--- src/rtl/reg_access_ctrl.sv ---
// Operand-fetch controller for a 2R/1W synchronous register file: issues reads,
// corrects for in-flight writes (when REG_ACCESS_BYPASS_EN is defined), and hands operands on.
module reg_access_ctrl #(
   parameter int unsigned WORD_W = 8,
   parameter int unsigned ADDR_W = 2
) (
   input  logic              clk,
   input  logic              rst,
   input  logic              req_valid,
   output logic              req_ready,
   input  logic [ADDR_W-1:0] req_src1,
   input  logic [ADDR_W-1:0] req_src2,
   input  logic [ADDR_W-1:0] req_dst,
   input  logic              wb_valid,
   input  logic [ADDR_W-1:0] wb_addr,
   input  logic [WORD_W-1:0] wb_data,
   output logic [ADDR_W-1:0] rf_rd_addr1,
   output logic [ADDR_W-1:0] rf_rd_addr2,
   input  logic [WORD_W-1:0] rf_rd_data1,
   input  logic [WORD_W-1:0] rf_rd_data2,
   output logic [ADDR_W-1:0] rf_wr_addr,
   output logic [WORD_W-1:0] rf_wr_data,
   output logic              rf_wr_en,
   output logic              op_valid,
   input  logic              op_ready,
   output logic [WORD_W-1:0] op_a,
   output logic [WORD_W-1:0] op_b,
   output logic [ADDR_W-1:0] op_dst
);

   typedef enum logic [1:0] {IDLE, ADDR, DATA, OUT} state_t;

   state_t              state_q, state_d;
   logic [ADDR_W-1:0]   src1_q, src1_d;
   logic [ADDR_W-1:0]   src2_q, src2_d;
   logic [ADDR_W-1:0]   dst_q, dst_d;
   logic                op_valid_q, op_valid_d;
   logic [WORD_W-1:0]   op_a_q, op_a_d;
   logic [WORD_W-1:0]   op_b_q, op_b_d;
   logic [ADDR_W-1:0]   op_dst_q, op_dst_d;

`ifdef REG_ACCESS_BYPASS_EN
   logic                fwd1_v_q, fwd1_v_d;
   logic                fwd2_v_q, fwd2_v_d;
   logic [WORD_W-1:0]   fwd1_q, fwd1_d;
   logic [WORD_W-1:0]   fwd2_q, fwd2_d;
   logic                wb_hit1, wb_hit2;

   assign wb_hit1 = wb_valid && (wb_addr == src1_q);
   assign wb_hit2 = wb_valid && (wb_addr == src2_q);
`endif

   assign req_ready   = (state_q == IDLE) && !rst;
   assign rf_rd_addr1 = src1_q;
   assign rf_rd_addr2 = src2_q;
   assign rf_wr_en    = wb_valid && !rst;
   assign rf_wr_addr  = wb_addr;
   assign rf_wr_data  = wb_data;
   assign op_valid    = op_valid_q;
   assign op_a        = op_a_q;
   assign op_b        = op_b_q;
   assign op_dst      = op_dst_q;

   always_comb begin
      state_d    = state_q;
      src1_d     = src1_q;
      src2_d     = src2_q;
      dst_d      = dst_q;
      op_valid_d = op_valid_q;
      op_a_d     = op_a_q;
      op_b_d     = op_b_q;
      op_dst_d   = op_dst_q;
`ifdef REG_ACCESS_BYPASS_EN
      fwd1_v_d   = fwd1_v_q;
      fwd2_v_d   = fwd2_v_q;
      fwd1_d     = fwd1_q;
      fwd2_d     = fwd2_q;
`endif
      case (state_q)
         IDLE: begin
            if (req_valid) begin
               src1_d  = req_src1;
               src2_d  = req_src2;
               dst_d   = req_dst;
               state_d = ADDR;
            end
         end
         ADDR: begin
            state_d = DATA;
`ifdef REG_ACCESS_BYPASS_EN
            // Reg file samples the old value at this edge; remember the write instead.
            fwd1_v_d = wb_hit1;
            fwd2_v_d = wb_hit2;
            if (wb_hit1) fwd1_d = wb_data;
            if (wb_hit2) fwd2_d = wb_data;
`endif
         end
         DATA: begin
            state_d    = OUT;
            op_valid_d = 1'b1;
            op_dst_d   = dst_q;
            op_a_d     = rf_rd_data1;
            op_b_d     = rf_rd_data2;
`ifdef REG_ACCESS_BYPASS_EN
            if (wb_hit1)       op_a_d = wb_data;
            else if (fwd1_v_q) op_a_d = fwd1_q;
            if (wb_hit2)       op_b_d = wb_data;
            else if (fwd2_v_q) op_b_d = fwd2_q;
`endif
         end
         OUT: begin
`ifdef REG_ACCESS_BYPASS_EN
            if (wb_hit1) op_a_d = wb_data;
            if (wb_hit2) op_b_d = wb_data;
`endif
            if (op_ready) begin
               op_valid_d = 1'b0;
               state_d    = IDLE;
            end
         end
         default: state_d = IDLE;
      endcase
   end

   always_ff @(posedge clk) begin
      if (rst) begin
         state_q    <= IDLE;
         src1_q     <= '0;
         src2_q     <= '0;
         dst_q      <= '0;
         op_valid_q <= 1'b0;
         op_a_q     <= '0;
         op_b_q     <= '0;
         op_dst_q   <= '0;
`ifdef REG_ACCESS_BYPASS_EN
         fwd1_v_q   <= 1'b0;
         fwd2_v_q   <= 1'b0;
         fwd1_q     <= '0;
         fwd2_q     <= '0;
`endif
      end else begin
         state_q    <= state_d;
         src1_q     <= src1_d;
         src2_q     <= src2_d;
         dst_q      <= dst_d;
         op_valid_q <= op_valid_d;
         op_a_q     <= op_a_d;
         op_b_q     <= op_b_d;
         op_dst_q   <= op_dst_d;
`ifdef REG_ACCESS_BYPASS_EN
         fwd1_v_q   <= fwd1_v_d;
         fwd2_v_q   <= fwd2_v_d;
         fwd1_q     <= fwd1_d;
         fwd2_q     <= fwd2_d;
`endif
      end
   end

endmodule

--- config.mk ---
export PLATFORM = ihp-sg13g2
export DESIGN_NAME = reg_access_ctrl
export DESIGN_NICKNAME = d
export VERILOG_FILES = /design/src/rtl/reg_access_ctrl.sv
export SDC_FILE = /design/constraint.sdc
export NUM_CORES = 1
export LEC_CHECK = 0
export ABC_AREA = 1
export BUFFER_PORTS_ARGS = -buffer_cell sg13g2_buf_2
export CAP_MARGIN = 15
export CORE_MARGIN = 24
export CORE_UTILIZATION = 35
export CTS_CLUSTER_DIAMETER = 40
export DETAILED_ROUTE_END_ITERATION = 6
export SYNTH_ARGS = -nofsm -noshare
export SYNTH_HDL_FRONTEND = slang
export SYNTH_SLANG_ARGS = --single-unit
--- constraint.sdc ---
create_clock -name clk -period 0.84 [get_ports clk]
set_clock_uncertainty 0.05 [all_clocks]
set_input_delay 0.168 -clock clk [delete_from_list [all_inputs] [get_ports clk]]
set_output_delay 0.168 -clock clk [all_outputs]
set_load 0.01 [all_outputs]
## Word-level counts from Yosys, hierarchy flattened

Cells that the tools add are included.

| operators by class | value |
|---|---|
| equal/unequal tests | 5 |
| mux-type cells | 5 |
| reduce and logical (&&, ||, !) cells | 8 |

Operators with widths:

| kind | number |
|---|---|
| 2-bit one-hot mux with 4 select lines | 1 |
| 2-bit AND reduction | 3 |
| 2-bit == test (second input constant) | 2 |
| 2-bit 2-to-1 mux | 2 |
| 2-bit != test (second input constant) | 2 |
| 2-bit by 1-bit == test with 1-bit output (second input constant) | 1 |
| 1-bit logical AND | 2 |
| 2-bit logical NOT | 1 |
| 1-bit one-hot mux with 2 select lines | 1 |
| 2-bit nonzero test | 1 |
| 1-bit logical NOT | 1 |
| 1-bit 2-to-1 mux | 1 |

| storage, ports and cells | value |
|---|---|
| flip-flop bits (word level) | 27 |
| output and inout port bits | 35 |

## Longest topological paths before layout

Gate-level depths: netlist of run 1.

| depth | value |
|---|---|
| depth after elaboration | 3 |
| gate-level depth with buffers | 6 |
| depth with buffers taken out | 5 |

## Worst setup path after synthesis of run 1

OpenSTA, ideal clock, no wires.

| timing | value |
|---|---|
| path kind | reg-to-reg |
| from | reg state_q[1] |
| to | reg op_a_q[5], in the netlist op_a[5] |
| arrival | 0.588 ns |
| setup slack | 0.076 ns |
| cell stages (with the launch flop) | 6 |
| buffers on the path | 2 |
| period minus slack after synthesis | 0.764 ns |
| cell sequence | dfrbpq_1 nand2_2 buf_8 buf_8 nor2_1 nor3_1 |

| between the ends | value |
|---|---|
| cells in the longest elaborated chain, start to end | 1 |

RTL lines:

| item | line | source |
|---|---|---|
| start, declared | 33 | `state_t state_q, state_d;` |
| start signal, assigned | 142 | `state_q <= state_d;` |
| 2-bit == test | 79 | `case (state_q)` |
| end signal, assigned | 147 | `op_a_q <= op_a_d;` |
| end, declared | 38 | `logic [WORD_W-1:0] op_a_q, op_a_d;` |

Every way passes these cells.
A chain may end at the register's enable or synchronous reset.

## Final worst setup path of run 1

| timing | value |
|---|---|
| from | reg state_q[1] |
| to | out req_ready |

| between the ends | value |
|---|---|
| cells in the longest elaborated chain, start to end | 2 |

RTL lines:

| item | line | source |
|---|---|---|
| 2-bit logical NOT | 53 | `assign req_ready = (state_q == IDLE) && !rst;` |
| 1-bit logical AND | 53 |  |
| end, declared | 10 | `output logic req_ready,` |

Every way passes these cells.

==> results of run 1 <==
cell families (layout without fill, tap and decap cells):
kind of cell	after synthesis	after routing
flops	27	27
buf+inv	27	87
simple gates	86	86
other cells	1	27
compound gates	4	4
tightest hold or removal path: cells and delay by family:
kind / cells / cell delay, ns
buf+inv: 1 / 0.06
simple gates: 2 / 0.10
layer usage:
| layer | vias up | global-route usage [%] | wire length [µm] |
|---|---|---|---|
| Metal5 | - | 0 | 0 |
| Metal4 | 0 | 0.143 | 63 |
| Metal3 | 17 | 7.46 | 2350 |
| Metal2 | 425 | 9.24 | 2500 |
| Metal1 | 616 | - | - |
power by group:
part | total (µW) | switching (µW) | internal, µW
Combinational | 445 | 222 | 223
Clock | 485 | 261 | 224
Sequential | 1930 | 39.4 | 1890
through the flow:
| stage | total power (µW) | hold slack, ns | setup WS, ns |
|---|---|---|---|
| 4_1_cts | 2860 | 0.0943 | -0.0139 |
| 3_3_place_gp | 2350 | 0.245 | 0.0391 |
| 3_5_place_dp | 2360 | 0.248 | 0.00514 |
| 2_1_floorplan | 2190 | 0.238 | 0.0760 |
| 6_report | 2860 | 0.107 | -0.0216 |
| 5_1_grt | 2980 | 0.0955 | -0.0580 |
how the worst max path moves through the flow:
stage	startpoint	to	slack, ns	cells after the start
after floorplan	state_q[1]	op_a[5]	0.08	5
after global placement	state_q[0]	op_a[3]	0.04	5
after CTS	state_q[1]	req_ready	-0.01	3
final	state_q[1]	req_ready	-0.02	3
after detailed placement	state_q[0]	op_a[1]	0.005	5
after global routing	state_q[1]	req_ready	-0.06	3
state kept, by name, indices dropped and copies added (netlist names):
name / count
dst_q: 2
rf_rd_addr2: 2
rf_rd_addr1: 2
op_valid: 1
state_q: 2
op_b: 8
op_a: 8
op_dst: 2
final cells by class:
class / count / area, µm² / share of cell area [%]
sequential: 27 / 1320 / 42.2
multi-input combinational: 90 / 806 / 25.7
timing repair buffer: 70 / 668 / 21.3
tie: 27 / 196 / 6.24
clock buffer: 5 / 72.6 / 2.31
inverter: 11 / 67.1 / 2.14
clock inverter: 1 / 5.44 / 0.173
cells in the final DEF (no fill, tap or decap), drive strengths merged:
master / n
o21ai: 2
dfrbpq: 27
a21oi: 2
buf: 75
nand2b: 6
tiehi: 27
nor3: 21
nand3: 6
nand2: 9
nor2: 37
inv: 12
nor2b: 7
repair_timing:
action	CTS	global route
endpoints found under the setup margin	4	25
pin swaps	2	0
gates cloned	0	0
setup buffers	5	2
resized for setup	8	11
==> results.ini, run 1 <==
[status]
outcome=finished, violations left
violations=setup timing

[place]
hpwl_um=4040
port_buffers=51
place_area_um2=2910
place_inst=218
gp_congestion=0.523

[floorplan]
rows=20
taps=0
ios=72
core-area_um2=6130
die_area_um2=16700
die_w_um=129
die_y_um=129
start_util_pct=37.6

[synthesis]
ys_types=18
synth_compound_area_share_pct=1.57
synth.avg_cell_area_um2=15.9
synth.area.mux_share_pct=0
yosysMostFrequentCell=nor2_1
ys_seq_area_share_pct=57.3
synth_seq_cells=27
ys_warn_count=1
synth_commonest_cells=nor2_1, dfrbpq_1, nor3_1
synthCells=145
synth_area_leaders=dfrbpq_1, nor2_1, nor3_1, buf_1, buf_8
synthFlopType=dfrbpq_1
yosysTopAreaCellShare_pct=57.3
netlist_area_um2=2310
synth-xor-area-share_pct=0
synthSimpleGateAreaFrac_pct=30.7
synth_comb_area_leader=simple AND/OR/NAND/NOR gates
yosys.area.top_type=dfrbpq_1

[critical_path]
critical_path_arrival_ns=0.64
crit_type=register to primary output
r2r-end=op_b[2]
r2r_slack_ns=-0.01
crit_family=flip-flops
path_buf_inv=2
cp_max_fo=2
crit_path_end_kind=primary output
path_cells=buf_8, nor3_2, buf_2
r2r_start=state_q[1]
crit_required_ns=0.62
startpoint_type=register
rr_worst_depth=5
critical-path-max-stage-delay_ns=0.20
cp_slowest_cell=dfrbpq_2

[sta]
tightest_slew_ns=0.196
rsz0062_at_grt=true
drv_slew=0
drv_fanout=0
timing.final.ws_setup_ns=-0.0216
finalSetupTns_ns=-0.0267
finalSetupViolCount=2
final_hold_viol_count=0
min_period_ns=0.862
maxSlewHeadroom_pct=92.2
finalCritPeriodShare_pct=103
fmax_mhz=1160

[pwr]
leakagePower_uw=0.199
ir_drop_v=0.00957
cellPowerDensity_nw_per_um2=911

[hold_path]
hold_class=input port to register
holdPathStages=3
hold_path_end=op_b[7]
min_from=rf_rd_data2[7]

[global_routing]
grt_max_degree=9
grt_antenna_before_repair=0
overflow=0
grt_pass1_wl_um=7300
grt_usage_pct=4.16
grt_pass1_vias=1157

[detailed_routing]
drc=0
via_per_inst=4.58
dr.pass1.iters=4
antenna_left=0
routed_wl_um=4910
num_vias=1058
initialDrtViolationCount=30
routedWlPerCell_um=21.3

[cts]
cts.path.max_buffers=2
cts_tree=done
hold_buffers=0
path_clk_slew_ns=0.05
htreeDepth=2
cts_buffers=5
cts_root_buffer=buf_4
cts.sinks=27
clock_latency_ns=0.20

[finish]
nets=269
area_growth_pct=36.0
fill_cells=380
final_cells=231
final_cell_area_um2=3140
drive_above_1_share_pct=35.1
antenna_cells=0
final_util_pct=51.2

[flow_run]
cap_violations=0

No activity file was read; power rests on OpenSTA's default activity.
==> inputs of run 2 (changes only) <==
--- a/config.mk
+++ b/config.mk
@@ -5,7 +5,6 @@
 export SDC_FILE = /design/constraint.sdc
 export NUM_CORES = 1
 export LEC_CHECK = 0
-export ABC_AREA = 1
 export BUFFER_PORTS_ARGS = -buffer_cell sg13g2_buf_2
 export CAP_MARGIN = 15
 export CORE_MARGIN = 24
==> run 2 against run 1 <==
The run still ends with setup timing unresolved. Cell area increased by 3.5%. Cell count decreased by 6.1%. Non-clock buffer count unchanged. Die area increased by 4.4%. First-iteration DRC count increased by 13%. Critical path depth unchanged. Wire length decreased by 4.1%. Total power decreased by 4.3%. Via count decreased by 5.0%.
==> results.ini, run 2 <==
[detailed_routing]
routedWlPerCell_um=21.7
routed_wl_um=4710
via_per_inst=4.63
num_vias=1005
drc=0
antenna_left=0
initialDrtViolationCount=34
dr.pass1.iters=4

[hold_path]
holdPathStages=3
min_from=rf_rd_data1[7]
hold_path_end=op_a[7]
hold_class=input port to register

[synthesis]
ys_seq_area_share_pct=53.6
synth.area.mux_share_pct=4.41
synthSimpleGateAreaFrac_pct=20.4
yosysTopAreaCellShare_pct=53.6
netlist_area_um2=2470
synthFlopType=dfrbpq_1
synth_comb_area_leader=simple AND/OR/NAND/NOR gates
synth-xor-area-share_pct=0
synth_seq_cells=27
synth_area_leaders=dfrbpq_1, nand2_1, buf_8, a21oi_2, nor2b_1
yosysMostFrequentCell=nand2_1
synth_compound_area_share_pct=9.70
synth_commonest_cells=nand2_1, dfrbpq_1, nor2b_1
ys_types=21
synthCells=134
yosys.area.top_type=dfrbpq_1
synth.avg_cell_area_um2=18.4
ys_warn_count=1

[status]
violations=setup timing
outcome=finished, violations left

[finish]
layout_commonest_cell=buf_2
antenna_cells=0
area_growth_pct=31.6
final_cells=217
final_cell_mix=buf_2, tiehi, dfrbpq_1, nand2_1, nand2_2
nets=255
final_util_pct=49.0
drive_above_1_share_pct=47.5
fill_cells=402

[sta]
final_hold_viol_count=0
fmax_mhz=1160
rsz0062_at_grt=true
min_period_ns=0.864
finalSetupViolCount=13
timing.final.ws_setup_ns=-0.0238
drv_slew=0
drv_fanout=0
finalCritPeriodShare_pct=103
tightest_slew_ns=0.167
maxSlewHeadroom_pct=93.4

[floorplan]
die_w_um=132
start_util_pct=37.2
die_y_um=132
core-area_um2=6630
rows=21
ios=72
taps=0
die_area_um2=17400

[critical_path]
r2r_start=state_q[0]
path_buf_inv=2
cp_slowest_cell=dfrbpq_2
crit_path_frequent_cell=buf_2
startpoint_type=register
crit_path_end_kind=primary output
rr_worst_depth=6
cp_max_fo=3
r2r_slack_ns=-0.02
critical_path_arrival_ns=0.65
r2r-end=op_a[2]
crit_type=register to primary output
crit_family=flip-flops
crit_start=state_q[0]
path_cells=buf_2, nor3_2, buf_2
critical-path-max-stage-delay_ns=0.19
crit_required_ns=0.62

[global_routing]
grt_pass1_wl_um=6740
overflow=0
grt_antenna_before_repair=0
grt_usage_pct=3.56
grt_max_degree=9
grt_pass1_vias=1059

[cts]
htreeDepth=2
clock_latency_ns=0.19
cts.path.max_buffers=2
hold_buffers=0
cts_root_buffer=buf_4
cts_tree=done
path_clk_slew_ns=0.05
cts.sinks=27
cts_buffers=5

[pwr]
cellPowerDensity_nw_per_um2=842
ir_drop_v=0.0109
leakagePower_uw=0.228
finalPower_uw=2730

[flow_run]
cap_violations=0

[place]
place_inst=207
gp_congestion=0.539
hpwl_um=3850
port_buffers=51

[run 2: per-stage QoR]
| stage | instance area (µm²) | setup slack, ns | TNS, ns | hold slack, ns |
|---|---|---|---|---|
| global placement | 3050 | 0.00950 | 0 | 0.226 |
| global route | 3250 | -0.0883 | -1.52 | 0.0752 |
| floorplan | 2660 | 0.0454 | 0 | 0.213 |
| CTS | 3170 | -0.0401 | -0.416 | 0.0776 |
| detailed placement | 3050 | -0.00943 | -0.0672 | 0.228 |
| finish | 3250 | -0.0238 | -0.124 | 0.0888 |
[run 2: cell families after synthesis]
| family | Yosys count |
|---|---|
| DFF | 27 |
| other | 1 |
| buffers and inverters | 20 |
| muxes | 6 |
| and+or+nand+nor | 59 |
| AOI/OAI and AO/OA | 21 |
[run 2: area by class of cell]
class,count,area (µm²),area share [%]
Clock buffer,5,72.6,2.23
Clock inverter,1,5.44,0.168
Inverter,1,5.44,0.168
Multi-Input combinational cell,86,925,28.5
Sequential cell,27,1330,40.8
Tie cell,27,196,6.03
Timing Repair Buffer,70,719,22.1
[run 2: where the power goes]
| part | total [µW] | switching [µW] | internal, µW |
|---|---|---|---|
| clock network | 482 | 259 | 224 |
| registers | 1870 | 26.4 | 1840 |
| logic | 386 | 179 | 207 |
| total | 2730 | 464 | 2270 |
[run 2: what timing repair did]
item	4_1_cts	5_1_grt
setup buffers	3	1
pin swaps	1	21
resized for setup	4	16
setup endpoints to repair	18	26
[run 2: worst max path at each step]
stage	slack (ns)	cells after the start	end
6_report	-0.02	3	req_ready
5_1_grt	-0.09	6	op_b[5]
4_1_cts	-0.04	3	req_ready
3_5_place_dp	-0.009	4	op_b[5]
3_3_place_gp	0.01	4	op_a[3]
2_1_floorplan	0.05	5	op_dst[0]
[run 2: metal layers]
metal	track usage (%)	vias to the layer above	wire length (µm)
Metal5	0	-	0
Metal4	0	0	14
Metal3	6.06	6	2090
Metal2	8.44	420	2610
Metal1	-	579	-
[run 2: worst register-to-register path, stage by stage (launching register included)]
cell and delay [ns]:
dfrbpq_2 0.19, buf_1 0.07, buf_1 0.07, nor2b_2 0.11
buf_8 0.13, nand2_1 0.06, a21oi_1 0.06
==> inputs of run 3 (changes only) <==
--- a/config.mk
+++ b/config.mk
@@ -11,6 +11,7 @@
 export CORE_UTILIZATION = 35
 export CTS_CLUSTER_DIAMETER = 40
 export DETAILED_ROUTE_END_ITERATION = 6
+export SKIP_CTS_REPAIR_TIMING = 1
 export SYNTH_ARGS = -nofsm -noshare
 export SYNTH_HDL_FRONTEND = slang
 export SYNTH_SLANG_ARGS = --single-unit
==> run 3 against run 2 <==
First-iteration DRC count rose by 24%. Clock power barely moved. Fmax fell by 0.25%. Cell count did not move. The run still ends with setup timing unresolved. Flip-flop and latch count did not move. Total power rose by 0.31%. Worst setup slack got worse by 0.0022 ns. Count of clock-buffer cells in the layout did not move.
==> results.ini, run 3 (same netlist as run 2, synthesis figures left out) <==
[place]
hpwl_um=3850
place_inst=207
port_buffers=51
gp_congestion=0.539
place_area_um2=3050

[sta]
drv_slew=0
finalSetupViolCount=7
tightest_slew_ns=0.126
fmax_mhz=1150
finalCritPeriodShare_pct=103
finalSetupTns_ns=-0.0654
whs_ns=0.0830
maxSlewHeadroom_pct=95.0
rsz0062_at_grt=true
drv_fanout=0
timing.final.ws_setup_ns=-0.0260
final_hold_viol_count=0
min_period_ns=0.866

[finish]
nets=255
drive_above_1_share_pct=48.4
final_cells=217
seqCellArea_um2=1330
final_cell_mix=buf_2, tiehi, dfrbpq_1, nand2_1
layout_commonest_cell=buf_2
antenna_cells=0
final_cell_area_um2=3270
fill_cells=404
multiInputGateArea_um2=936
area_growth_pct=32.3

[pwr]
finalPower_uw=2740
ir_drop_v=0.00682
leakagePower_uw=0.227
cellPowerDensity_nw_per_um2=840

[cts]
cts.sinks=27
cts_buffers=5
cts_root_buffer=buf_4
htreeDepth=2
cts.path.max_buffers=2
clock_latency_ns=0.19
cts_tree=done
path_clk_slew_ns=0.05

[flow_run]
cap_violations=0

[detailed_routing]
wl_metal4_um=11
drc=0
routedWlPerCell_um=21.8
via_per_inst=4.63
metal3WireLength_um=2110
dr.pass1.iters=3
num_vias=1005
antenna_left=0
routed_wl_um=4730
initialDrtViolationCount=42
wl_metal2_um=2620

[floorplan]
ios=72
die_y_um=132
die_w_um=132
taps=0
rows=21
start_util_pct=37.2
core-area_um2=6630
die_area_um2=17400

[critical_path]
cp.depth=3
r2r_start=state_q[0]
critical-path-max-stage-delay_ns=0.20
crit_family=flip-flops
cp_max_fo=4
crit_path_end_kind=primary output
crit_start=state_q[0]
r2r-end=rf_rd_addr1[1]
startpoint_type=register
worstSetupEndpoint=req_ready
cp_slowest_cell=dfrbpq_2
path_buf_inv=2
path_cells=buf_8, nor3_2, buf_2
rr_worst_depth=5
crit_type=register to primary output
crit_required_ns=0.62
critical_path_arrival_ns=0.65
r2r_slack_ns=-0.01

[global_routing]
overflow=0
grt_usage_pct=3.57
grt_antenna_before_repair=0
grt_pass1_wl_um=6740
grt_pass1_vias=1057
grt_max_degree=9

[hold_path]
hold_class=input port to register

[status]
outcome=finished, violations left
violations=setup timing

run 3: worst min-delay path by stage:
stage                         startpoint   endpoint  slack [ns]  depth (start not counted)
after global placement          dst_q[1]  op_dst[1]        0.23                          2
after global routing      rf_rd_data2[7]    op_b[7]        0.07                          3
after floorplan           rf_rd_data1[5]    op_a[5]        0.21                          2
after detailed placement        dst_q[0]  op_dst[0]        0.23                          2
after CTS                 rf_rd_data1[7]    op_a[7]        0.08                          3
final                     rf_rd_data2[7]    op_b[7]        0.08                          3
run 3: worst register-to-register path, stage delays in order (launching register included):
cell,delay (ns)
dfrbpq_2,0.20
buf_1,0.08
nor2_2,0.06
and2_1,0.11
buf_8,0.09
mux2_1,0.15
run 3: stage by stage:
step	util [%]	setup slack, ns
5_1_grt	49.3	-0.0808
2_1_floorplan	-	0.0454
6_report	49.3	-0.0260
3_5_place_dp	46.1	-0.00943
3_3_place_gp	46.1	0.00950
4_1_cts	47.2	-0.0930
run 3: routing by layer:
| layer | global-route usage [%] | share of wire (%) |
|---|---|---|
| Metal2 | 8.39 | 55 |
| Metal5 | 0 | 0 |
| Metal4 | 0 | 0.23 |
| Metal3 | 6.14 | 44 |
run 3: power by group:
part / switching [µW] / internal [µW]
sequential: 27.8 / 1840
clock: 260 / 224
combinational: 181 / 211
run 3: cell type report:
cell class	instances	area share, %
inverter	1	0.167
tie	27	6.00
multi-input combinational	86	28.7
clock inverter	1	0.167
timing repair buffer	70	22.2
sequential	27	40.6
clock buffer	5	2.22
